**src/rtl/cpu_pkg.sv**
```systemverilog
// Shared core constants: datapath width, reset PC, NOP encoding and register-field positions.
package cpu_pkg;

  localparam int unsigned XLEN      = 32;
  localparam logic [31:0] RESET_PC  = 32'h0000_0000;
  localparam logic [31:0] NOP_INSTR = 32'h0000_0000;
  localparam int unsigned RS1_HI    = 19;
  localparam int unsigned RS1_LO    = 15;
  localparam int unsigned RS2_HI    = 24;
  localparam int unsigned RS2_LO    = 20;
  localparam int unsigned PC_STEP   = 4;

endpackage

```
**src/rtl/if_id_stage_pc_reg.sv**
```systemverilog
// Program counter flop with next-PC selection: word-aligned redirect target, +4, or hold.
module pc_reg
  import cpu_pkg::*;
#(
  parameter int unsigned     XLEN     = 32,
  parameter logic [XLEN-1:0] RESET_PC = '0
) (
  input  logic            clk_i,
  input  logic            rst_i,
  input  logic            hold_i,
  input  logic            redirect_i,
  input  logic [XLEN-1:0] target_i,
  output logic [XLEN-1:0] pc_o
);

  logic [XLEN-1:0] pc_d, pc_q;

  always_comb begin
    pc_d = pc_q;
    if (redirect_i) begin
      pc_d = {target_i[XLEN-1:2], 2'b00};
    end else if (!hold_i) begin
      // Natural modulo-2^XLEN wrap
      pc_d = pc_q + XLEN'(PC_STEP);
    end
  end

  always_ff @(posedge clk_i or posedge rst_i) begin
    if (rst_i) begin
      pc_q <= RESET_PC;
    end else begin
      pc_q <= pc_d;
    end
  end

  assign pc_o = pc_q;

endmodule

```
**src/rtl/if_id_stage.sv**
```systemverilog
// Fetch front end: PC, IF/ID pipeline register, register-address taps and a saturating
// stall-cycle counter for debug readout.
module if_id_stage
  import cpu_pkg::*;
#(
  parameter int unsigned     XLEN     = cpu_pkg::XLEN,
  parameter logic [XLEN-1:0] RESET_PC = cpu_pkg::RESET_PC[XLEN-1:0],
  parameter int unsigned     CNT_W    = 16
) (
  input  logic             clk_i,
  input  logic             rst_i,
  input  logic             start_i,
  input  logic             stall_i,
  input  logic             flush_i,
  input  logic [XLEN-1:0]  branch_target_i,
  input  logic [31:0]      instr_i,
  output logic [XLEN-1:0]  pc_o,
  output logic [XLEN-1:0]  if_id_pc_o,
  output logic [31:0]      if_id_instr_o,
  output logic             if_id_valid_o,
  output logic [4:0]       rs1_addr_o,
  output logic [4:0]       rs2_addr_o,
  output logic [CNT_W-1:0] stall_cnt_o
);

  logic            pc_hold;
  logic            pc_redirect;
  logic [XLEN-1:0] if_id_pc_d, if_id_pc_q;
  logic [31:0]     if_id_instr_d, if_id_instr_q;
  logic            if_id_valid_d, if_id_valid_q;
  logic [CNT_W-1:0] stall_cnt_d, stall_cnt_q;

  // Halt outranks flush, flush outranks stall
  assign pc_hold     = !start_i || stall_i;
  assign pc_redirect = start_i && flush_i;

  pc_reg #(
    .XLEN     (XLEN),
    .RESET_PC (RESET_PC)
  ) u_pc_reg (
    .clk_i      (clk_i),
    .rst_i      (rst_i),
    .hold_i     (pc_hold),
    .redirect_i (pc_redirect),
    .target_i   (branch_target_i),
    .pc_o       (pc_o)
  );

  always_comb begin
    if_id_pc_d    = if_id_pc_q;
    if_id_instr_d = if_id_instr_q;
    if_id_valid_d = if_id_valid_q;
    stall_cnt_d   = stall_cnt_q;
    if (!start_i) begin
      if_id_valid_d = 1'b0;
    end else if (flush_i) begin
      if_id_pc_d    = '0;
      if_id_instr_d = NOP_INSTR;
      if_id_valid_d = 1'b0;
    end else if (stall_i) begin
      if (stall_cnt_q != {CNT_W{1'b1}}) begin
        stall_cnt_d = stall_cnt_q + 1'b1;
      end
    end else begin
      if_id_pc_d    = pc_o;
      if_id_instr_d = instr_i;
      if_id_valid_d = 1'b1;
    end
  end

  always_ff @(posedge clk_i or posedge rst_i) begin
    if (rst_i) begin
      if_id_pc_q    <= '0;
      if_id_instr_q <= NOP_INSTR;
      if_id_valid_q <= 1'b0;
      stall_cnt_q   <= '0;
    end else begin
      if_id_pc_q    <= if_id_pc_d;
      if_id_instr_q <= if_id_instr_d;
      if_id_valid_q <= if_id_valid_d;
      stall_cnt_q   <= stall_cnt_d;
    end
  end

  assign if_id_pc_o    = if_id_pc_q;
  assign if_id_instr_o = if_id_instr_q;
  assign if_id_valid_o = if_id_valid_q;
  assign rs1_addr_o    = if_id_instr_q[RS1_HI:RS1_LO];
  assign rs2_addr_o    = if_id_instr_q[RS2_HI:RS2_LO];
  assign stall_cnt_o   = stall_cnt_q;

endmodule

```
**config.mk**
```make
export PLATFORM = ihp-sg13g2
export DESIGN_NAME = if_id_stage
export DESIGN_NICKNAME = d
export VERILOG_FILES = /design/src/rtl/cpu_pkg.sv /design/src/rtl/if_id_stage_pc_reg.sv /design/src/rtl/if_id_stage.sv
export SDC_FILE = /design/constraint.sdc
export NUM_CORES = 1
export LEC_CHECK = 0
export ABC_AREA = 1
export BUFFER_PORTS_ARGS = -buffer_cell sg13g2_buf_2
export CAP_MARGIN = 20
export CORE_MARGIN = 18
export CORE_UTILIZATION = 50
export DETAILED_ROUTE_END_ITERATION = 12
export PLACE_DENSITY = 0.8
export SLEW_MARGIN = 20
export SYNTH_ARGS = -nofsm -noshare
export SYNTH_HDL_FRONTEND = slang
export SYNTH_SLANG_ARGS = --single-unit
export TNS_END_PERCENT = 100
```
**constraint.sdc**
```tcl
create_clock -name clk_i -period 5.6 [get_ports clk_i]
set_input_delay 0.56 -clock clk_i [delete_from_list [all_inputs] [get_ports clk_i]]
set_output_delay 0.56 -clock clk_i [all_outputs]
set_load 0.005 [all_outputs]
```
==> results of run 1 <==
==> cell usage in the layout, fill, tap and decap left out, types with 12 or more instances in the layout <==
| cell | netlist | layout |
|---|---|---|
| o21ai_1 | 41 | 41 |
| a21oi_1 | 12 | 12 |
| a22oi_1 | 28 | 28 |
| buf_2 | 0 | 187 |
| nor3_1 | 36 | 36 |
| nand3_1 | 56 | 56 |
| buf_1 | 40 | 54 |
| inv_1 | 100 | 102 |
| nor2_1 | 22 | 22 |
| nand2_1 | 63 | 63 |
| a21o_1 | 27 | 27 |
| dfrbpq_1 | 110 | 110 |
| buf_8 | 0 | 16 |
==> worst max path at each step <==
stage	from	endpoint	slack [ns]	depth (start not counted)
after floorplan	rst_i	if_id_instr_o[0]	2.94	1
after global placement	u_pc_reg.pc_o[2]	u_pc_reg.pc_o[31]	3.22	14
after detailed placement	u_pc_reg.pc_o[2]	u_pc_reg.pc_o[31]	3.12	14
after CTS	u_pc_reg.pc_o[2]	u_pc_reg.pc_o[31]	3.10	14
after global routing	u_pc_reg.pc_o[2]	u_pc_reg.pc_o[31]	2.81	14
final	u_pc_reg.pc_o[2]	u_pc_reg.pc_o[29]	3.04	14
==> worst max-delay path, stage by stage, from the launching register on <==
cell and delay [ns]:
dfrbpq_1 0.22, nand2_2 0.08, nor3_2 0.11, nand4_1 0.25
nor3_2 0.15, nand4_1 0.25, nor3_2 0.15, nand4_1 0.24
nor3_2 0.15, nand4_1 0.27, nor3_2 0.24, nand2_2 0.12
nor2_2 0.07, nor2_1 0.05, o21ai_1 0.08
==> report_power, final <==
group | switching (mW) | internal, mW | total, mW
combinational | 0.129 | 0.108 | 0.237
sequential | 0.0454 | 1.17 | 1.22
clock | 0.181 | 0.217 | 0.398
==> per-stage QoR <==
| stage | hold slack [ns] | util, % | power (mW) |
|---|---|---|---|
| final | 0.2912 | 63.79 | 1.854 |
| after global routing | 0.3111 | 63.79 | 1.921 |
| after CTS | 0.2956 | 63.79 | 1.864 |
| after detailed placement | 0.2831 | 61.54 | 1.468 |
| after global placement | 0.2803 | 61.54 | 1.455 |
| after floorplan | 0.2731 | - | 1.336 |
==> flip-flops by register name, indices dropped and copies added, names as in the netlist <==
signal and cells:
if_id_instr_o 32, if_id_pc_o 31, if_id_valid_o 1, stall_cnt_o 16
u_pc_reg.pc_o 30
==> cells by family after synthesis <==
group / Yosys count
buffers and inverters: 142
flip-flops: 110
AND/OR/NAND/NOR: 201
AO/OA/AOI/OAI: 110
XOR/XNOR: 9
other: 1
==> metal layers <==
metal | track usage [%] | share of wire (%)
Metal2 | 24.56 | 55
Metal3 | 14.15 | 42
Metal4 | 0.1227 | 2.7
Metal5 | 0 | 0
==> final cells by class <==
type | count | share of cell area (%)
Multi-Input combinational cell | 320 | 26.32
Inverter | 101 | 4.812
Tie cell | 2 | 0.1266
Timing Repair Buffer | 241 | 18.22
Clock inverter | 2 | 0.09497
Clock buffer | 17 | 3.419
Sequential cell | 110 | 47.01
==> flow_summary_export.csv, run 1 <==
group,metric,value,unit
place,dp_hpwl,17580,um
yosys,synthCells,573,
floorplan,dieArea,29640,um2
sta,slew_viol_final,0,
routing,drc,0,
layout,instances_no_fill,793,
yosys,syn_avg_cell_area,16.18,um2
pwr,power.leakage,473.4,nW
critical_path,critPathMaxFanout,5,
yosys,synth_flop_cell,"dfrbpq_1",
routing,wl_metal4,580,um
yosys,ys_warn_count,1,
sta,finalCritPeriodShare,45.79,%
yosys,yosysTopAreaCell,"dfrbpq_1",
hold_path,worstHoldEndpoint,"stall_cnt_o[6]",
pwr,power_density,161.7,nW/um2
yosys,synth_seq_cells,110,
clocking,clock_latency,0.34,ns
routing,wirelength,21460,um
grt,grt_first_pass_wirelength,31980,um
routing,ant_nets,0,
grt,grt_pass1_vias,4748,
routing,vias,4661,
layout,antenna_cells,0,
clocking,ctsHtreeMaxLevel,4,
flow_run,drv_cap,0,
clocking,clockBufferDepth,2,
yosys,ys_top_cells_by_count,"110 x dfrbpq_1, 100 x inv_1, 63 x nand2_1",
sta,rsz0062_at_grt,"no",
routing,metal2_length,11850,um
place,port_buffers,187,
hold_path,min_path_cells,1,
sta,worst_slew_pin_slew,0.3828,ns
critical_path,crit_type,"register to register",
routing,dr.pass1.iters,4,
run_status,violations,"max-fanout violations",
critical_path,arrival,2.76,ns
routing,drt_iter0_drc,210,
floorplan,dieWidth,172.2,um
run_status,status,"finished, violations left",
layout,fin_area,11460,um2
clocking,hold_buffers,0,
place,dpl_worst_slack,3.122,ns
clocking,cts_num_sinks,110,
hold_path,hold_class,"register to register",
sta,drv_fanout,1,
routing,via_per_inst,5.878,
sta,finalHoldViolations,0,
yosys,syn_area,9270,um2
critical_path,r2r_start,"u_pc_reg.pc_o[2]",
critical_path,r2r_cells,14,
yosys,synth.area.mux_share,0,%
layout,nets,862,
grt,grt_start_max_net_pins,17,
layout,fillers,921,
yosys,ys_types,25,
clocking,cts_resized,0,
yosys,synth_top_area_share,58.14,%
sta,setup-tns-final,0,ns
layout,syn_to_final_growth,23.66,%
floorplan,fp-row-count,35,
routing,wl_metal3,9030,um
grt,antenna_found_initial,0,
floorplan,initial_core_util,51.58,%
place,place.gp.congestion,0.5357,
critical_path,worstPathRequired,5.80,ns
layout,seqCellArea,5389,um2
yosys,synth_comb_area_leader,"simple AND/OR/NAND/NOR gates",
hold_path,holdCritStartpoint,"stall_cnt_o[6]",
yosys,ys_seq_area_share,58.14,%
layout,multi_input_area,3017,um2
floorplan,die_h,172.2,um
sta,period_needed,2.564,ns
sta,slew_headroom,84.73,%
layout,final_layout_size_suffix_gt1_share,26.86,%
grt,overflow,0,
yosys,synth.area.top_cells,"dfrbpq_1 58%, inv_1 5.9%, nand3_1 5.5%",
sta,fin_skew,0.009737,ns
clocking,cts_tree,"built",
critical_path,worstReg2RegEnd,"u_pc_reg.pc_o[29]",
yosys,yosys.area_share.simple,18.66,%
sta,fin_ws,3.036,ns
yosys,synth_xor_area_share,1.409,%
place,post_dp_cell_area,11060,um2
place,dp_cells,774,
grt,grt_usage,9.417,%
floorplan,tap_cells,0,
floorplan,pin_count,192,
critical_path,crit_path_start_kind,"register",
routing,wl_per_cell,27.06,um
floorplan,core,17970,um2
pwr,vdd_ir_drop_max,3.799,mV
clocking,cts_made_buffers,17,
yosys,synth_compound_area_share,12.48,%
clocking,post-cts-setup-buffer-count,0,
critical_path,rrSetupSlack,3.04,ns
sta,fmax,390.0,MHz
yosys,yosysMostFrequentCell,"dfrbpq_1",
clocking,cts-root-buf,"buf_4",
clocking,clkSlewWorstSetupHoldPaths,0.04,ns
critical_path,cp-end-kind,"register",
sta,setup_viol_count_final,0,
Note: power is estimated with default switching activity, not from simulation.
==> run 2: changes to the inputs <==
==> constraint.sdc (replaced) <==
create_clock -name clk_i -period 2.6 [get_ports clk_i]
set_input_delay 0.26 -clock clk_i [delete_from_list [all_inputs] [get_ports clk_i]]
set_output_delay 0.26 -clock clk_i [all_outputs]
set_load 0.005 [all_outputs]
==> flow_summary_export.csv, run 2 (synthesized netlist as in run 1, its figures left out) <==
group,metric,value,unit
routing,dr.pass1.iters,4,
pwr,power_density,348.2,nW/um2
routing,wl_per_cell,26.74,um
floorplan,pin_count,192,
grt,grt_usage,9.528,%
layout,fillers,936,
critical_path,cp-end-kind,"register",
sta,finalHoldViolations,0,
layout,final_common_cell,"buf_2",
run_status,status,"finished, violations left",
sta,fin_skew,0.005598,ns
critical_path,crit_path_start_kind,"register",
pwr,power.total,4.012,mW
grt,grt_first_pass_wirelength,32570,um
run_status,violations,"max-fanout violations",
sta,period_needed,2.362,ns
critical_path,arrival,2.58,ns
routing,top_layer,"Metal4",
sta,setup_viol_count_final,0,
layout,final_layout_size_suffix_gt1_share,26.72,%
floorplan,die_h,172.2,um
grt,grt_start_max_net_pins,17,
clocking,ctsHtreeMaxLevel,4,
critical_path,cp_slowest_cell,"nand4_1",
critical_path,cp_common_cell,"nor3_2",
critical_path,critical_path.top_delay_family,"simple AND/OR/NAND/NOR gates",
critical_path,critPathMaxFanout,5,
routing,wl_metal4,991,um
floorplan,initial_core_util,51.58,%
routing,drc,0,
layout,largest_reg_flops,32,
grt,grt_pass1_vias,4857,
hold_path,hold_class,"input port to register",
layout,utilization,64.12,%
pwr,p_seq_share,65.3,%
pwr,p_int,3.227,mW
grt,overflow,0,
critical_path,slowest_delay,0.23,ns
routing,wirelength,21420,um
pwr,comb_power_share,12.9,%
sta,drv_fanout,1,
clocking,cts_tree,"built",
clocking,clockBufferDepth,2,
routing,metal2_length,11500,um
critical_path,cp_cell_sequence,"nand2_2 > nor3_2 > nand4_1 > nor3_2 > nand4_1 > buf_2 > nor3_2 > nand4_1 > nor3_2 > nand4_1 > nor3_2 > nand3_1 > nand2_1 > nand3_1 > nand2_1",
routing,via_per_inst,5.884,
sta,finalCritPeriodShare,90.86,%
flow_run,drv_cap,0,
clocking,clock_latency,0.34,ns
sta,slew_headroom,86.52,%
floorplan,core,17970,um2
layout,final_cell_mix,"188 x buf_2, 110 x dfrbpq_1, 102 x inv_1",
routing,vias,4713,
floorplan,dieArea,29640,um2
pwr,vdd_ir_drop_max,5.385,mV
pwr,p_switching,0.7846,mW
routing,ant_nets,0,
sta,fmax,423.3,MHz
routing,drt_iter0_drc,253,
sta,worst_slew_pin_slew,0.3380,ns
floorplan,tap_cells,0,
pwr,power.clock.fraction,21.8,%
pwr,power.leakage,464.8,nW
place,post_dp_cell_area,11100,um2
critical_path,crit_type,"register to register",
place,dp_hpwl,17380,um
pwr,switching_share,19.56,%
clocking,cts_resized,0,
critical_path,path_buf_inv,1,
clocking,hold_buffers,0,
critical_path,worstPathRequired,2.82,ns
clocking,cts_num_sinks,110,
layout,syn_to_final_growth,24.31,%
clocking,clkSlewWorstSetupHoldPaths,0.04,ns
layout,antenna_cells,0,
layout,nets,870,
clocking,cts-root-buf,"buf_4",
floorplan,dieWidth,172.2,um
sta,slew_viol_final,0,
clocking,cts_made_buffers,17,
grt,antenna_found_initial,0,
routing,wl_metal3,8925,um
floorplan,fp-row-count,35,
place,port_buffers,187,
layout,fin_area,11520,um2
place,place.gp.congestion,0.5314,
[run 2: cell count changes in the layout (fill, tap and decap cells not counted)]
cell   delta
buf_1     +7
buf_2     +1
[run 2: area by class of cell]
class / count / area, um2 / area share (%)
Inverter: 101 / 551.6 / 4.787
Clock buffer: 17 / 391.9 / 3.401
Sequential cell: 110 / 5389 / 46.76
Tie cell: 2 / 14.52 / 0.1260
Multi-Input combinational cell: 320 / 3017 / 26.18
Clock inverter: 2 / 10.89 / 0.09447
Timing Repair Buffer: 249 / 2148 / 18.64
[run 2: worst min-delay path, cell delays in order]
cell     delay, ns
buf_2         0.06
nand3_1       0.04
o21ai_1       0.04
[run 2: path summary, 6_finish.rpt]
| path | from | end | slack, ns | cells past startpoint |
|---|---|---|---|---|
| max reg2reg | u_pc_reg.pc_o[2] | u_pc_reg.pc_o[31] | 0.24 | 15 |
| min | instr_i[15] | if_id_instr_o[15] | 0.1 | 3 |
| min reg2reg | stall_cnt_o[6] | stall_cnt_o[6] | 0.29 | 1 |
| max in group asynchronous | rst_i | if_id_pc_o[19] | 1.59 | 5 |
| max | u_pc_reg.pc_o[2] | u_pc_reg.pc_o[31] | 0.24 | 15 |
| min in group asynchronous | rst_i | if_id_instr_o[2] | 0.29 | 2 |
[run 2: per-layer routing]
layer | GRT usage [%] | vias to the layer above
Metal5 | 0 | -
Metal4 | 0.4601 | 0
Metal2 | 24.83 | 2136
Metal3 | 14.07 | 160
Metal1 | - | 2417
[run 2: metrics by stage]
stage	setup TNS [ns]	setup slack (ns)	hold WS, ns	std cells
after floorplan	0	0.2436	0.2731	574
after global placement	0	0.3360	0.2787	779
after detailed placement	0	0.2347	0.2805	779
after CTS	0	0.2178	0.08359	798
after global routing	-0.03163	-0.03163	0.06507	801
final	0	0.2376	0.09699	801
[run 2: repair_timing]
item / CTS / global route
hold endpoints to repair: 0 / 0
setup buffers: 0 / 3
setup endpoints to repair: 0 / 5
[run 2: power groups by stage]
stage          sequential, mW  clock (mW)  combinational [mW]
2_1_floorplan            2.64           0               0.237
6_report                 2.62       0.876               0.516
3_3_place_gp             2.64           0               0.500
3_5_place_dp             2.64           0               0.517
4_1_cts                  2.62       0.893               0.520
5_1_grt                  2.64       0.955               0.572
==> run 3: changes to the inputs <==
--- a/config.mk
+++ b/config.mk
@@ -8,9 +8,10 @@
 export ABC_AREA = 1
 export BUFFER_PORTS_ARGS = -buffer_cell sg13g2_buf_2
 export CAP_MARGIN = 20
-export CORE_MARGIN = 18
+export CORE_MARGIN = 20
 export CORE_UTILIZATION = 50
 export DETAILED_ROUTE_END_ITERATION = 12
+export GPL_ROUTABILITY_DRIVEN = 0
 export PLACE_DENSITY = 0.8
 export SLEW_MARGIN = 20
 export SYNTH_ARGS = -nofsm -noshare
==> flow_summary_export.csv, run 3 (synthesized netlist as in run 1, its figures left out) <==
group,metric,value,unit
layout,seqCellArea,5389,um2
floorplan,initial_core_util,51.58,%
sta,whs,0.09516,ns
floorplan,core,17970,um2
sta,finalCritPeriodShare,94.57,%
routing,vias,4652,
floorplan,fp-row-count,35,
layout,syn_to_final_growth,24.09,%
routing,dr.pass1.iters,4,
layout,final_common_cell,"buf_2",
place,port_buffers,187,
sta,setup-tns-final,0,ns
run_status,status,"finished, violations left",
clocking,clockBufferDepth,2,
floorplan,die_h,176.2,um
clocking,ctsHtreeMaxLevel,4,
critical_path,cp_common_cell,"nor3_2",
routing,drt_iter0_drc,238,
sta,period_needed,2.459,ns
place,dp_hpwl,17790,um
sta,slew_viol_final,0,
layout,antenna_cells,0,
layout,final_layout_size_suffix_gt1_share,26.94,%
sta,fin_skew,0.003988,ns
grt,grt_usage,9.365,%
layout,final_cell_mix,"189 x buf_2, 110 x dfrbpq_1, 102 x inv_1",
floorplan,dieArea,31030,um2
floorplan,pin_count,192,
place,dpl_worst_slack,0.1172,ns
sta,fmax,406.7,MHz
flow_run,drv_cap,0,
routing,wl_per_cell,27.40,um
grt,grt_pass1_vias,4749,
critical_path,slowest_delay,0.25,ns
sta,drv_fanout,1,
grt,grt_start_max_net_pins,17,
critical_path,cp_slowest_cell,"nand4_1",
pwr,power.leakage,466.9,nW
routing,ant_nets,0,
routing,via_per_inst,5.830,
clocking,cts_resized,0,
clocking,cts_tree,"built",
pwr,power.total,4.003,mW
layout,nets,867,
sta,fin_ws,0.1411,ns
layout,fin_area,11500,um2
layout,fillers,934,
pwr,power_density,348.0,nW/um2
critical_path,crit_path_start_kind,"register",
grt,antenna_found_initial,0,
clocking,post-cts-setup-buffer-count,0,
floorplan,tap_cells,0,
sta,worst_slew_pin_slew,0.3972,ns
hold_path,hold_class,"input port to register",
clocking,clock_latency,0.33,ns
critical_path,critPathMaxFanout,5,
place,post_dp_cell_area,11060,um2
critical_path,worstPathRequired,2.81,ns
critical_path,arrival,2.67,ns
clocking,cts_num_sinks,110,
sta,rsz0062_at_grt,"no",
grt,grt_first_pass_wirelength,33260,um
critical_path,cp-end-kind,"register",
floorplan,dieWidth,176.2,um
critical_path,cp_cell_sequence,"nand2_2 > nor3_2 > nand4_1 > nor3_2 > nand4_1 > buf_2 > nor3_2 > nand4_1 > buf_2 > nor3_2 > nand4_1 > nor3_2 > nand3_1 > nand2_1 > nand3_1 > nand2_1",
run_status,violations,"max-fanout violations",
layout,largest_reg_flops,32,
routing,drc,0,
layout,multi_input_area,3017,um2
pwr,vdd_ir_drop_max,4.708,mV
grt,overflow,0,
critical_path,crit_type,"register to register",
clocking,clkSlewWorstSetupHoldPaths,0.04,ns
clocking,cts_made_buffers,17,
sta,slew_headroom,84.16,%
routing,wirelength,21860,um
sta,setup_viol_count_final,0,
clocking,cts-root-buf,"buf_4",
clocking,hold_buffers,0,
sta,finalHoldViolations,0,
run 3: changes by cell type in the layout (fill, tap and decap cells not counted):
| cell | previous run | this run |
|---|---|---|
| buf_1 | 61 | 57 |
| buf_2 | 188 | 189 |
run 3: final cells by class:
cell class | instances | area share (%)
sequential | 110 | 46.85
multi-input combinational | 320 | 26.23
timing repair buffer | 246 | 18.50
inverter | 101 | 4.795
clock buffer | 17 | 3.407
tie | 2 | 0.1262
clock inverter | 2 | 0.09464
run 3: path summary, 6_finish.rpt:
kind | start | to | slack, ns | depth (start not counted)
max | u_pc_reg.pc_o[2] | u_pc_reg.pc_o[31] | 0.14 | 16
min | instr_i[18] | if_id_instr_o[18] | 0.1 | 3
max reg2reg | u_pc_reg.pc_o[2] | u_pc_reg.pc_o[31] | 0.14 | 16
min reg2reg | stall_cnt_o[13] | stall_cnt_o[13] | 0.29 | 1
max in group asynchronous | rst_i | u_pc_reg.pc_o[2] | 1.60 | 5
min in group asynchronous | rst_i | if_id_pc_o[14] | 0.25 | 2
run 3: where the power goes:
part	switching (mW)	total, mW	internal [mW]
combinational	0.279	0.512	0.233
sequential	0.0948	2.62	2.53
clock	0.403	0.870	0.467
total	0.777	4.00	3.23
run 3: critical path: cells and delay by family, from the launching register on:
family	cells	cell delay (ns)
buffers and inverters	2	0.23
and+or+nand+nor	14	1.86
DFF	1	0.21
run 3: through the flow:
step                instances  util, %
global placement          774    61.54
global route              798    64.01
finish                    798    64.01
detailed placement        774    61.54
CTS                       793    63.79
floorplan                 574        -
run 3: routing by layer:
layer / track usage, % / up-vias / wire, um / share of wire, %
Metal5: 0 / - / 0 / 0
Metal4: 0 / 0 / 417 / 1.9
Metal3: 13.94 / 98 / 9283 / 42
Metal2: 24.83 / 2147 / 12160 / 56
Metal1: - / 2407 / - / -
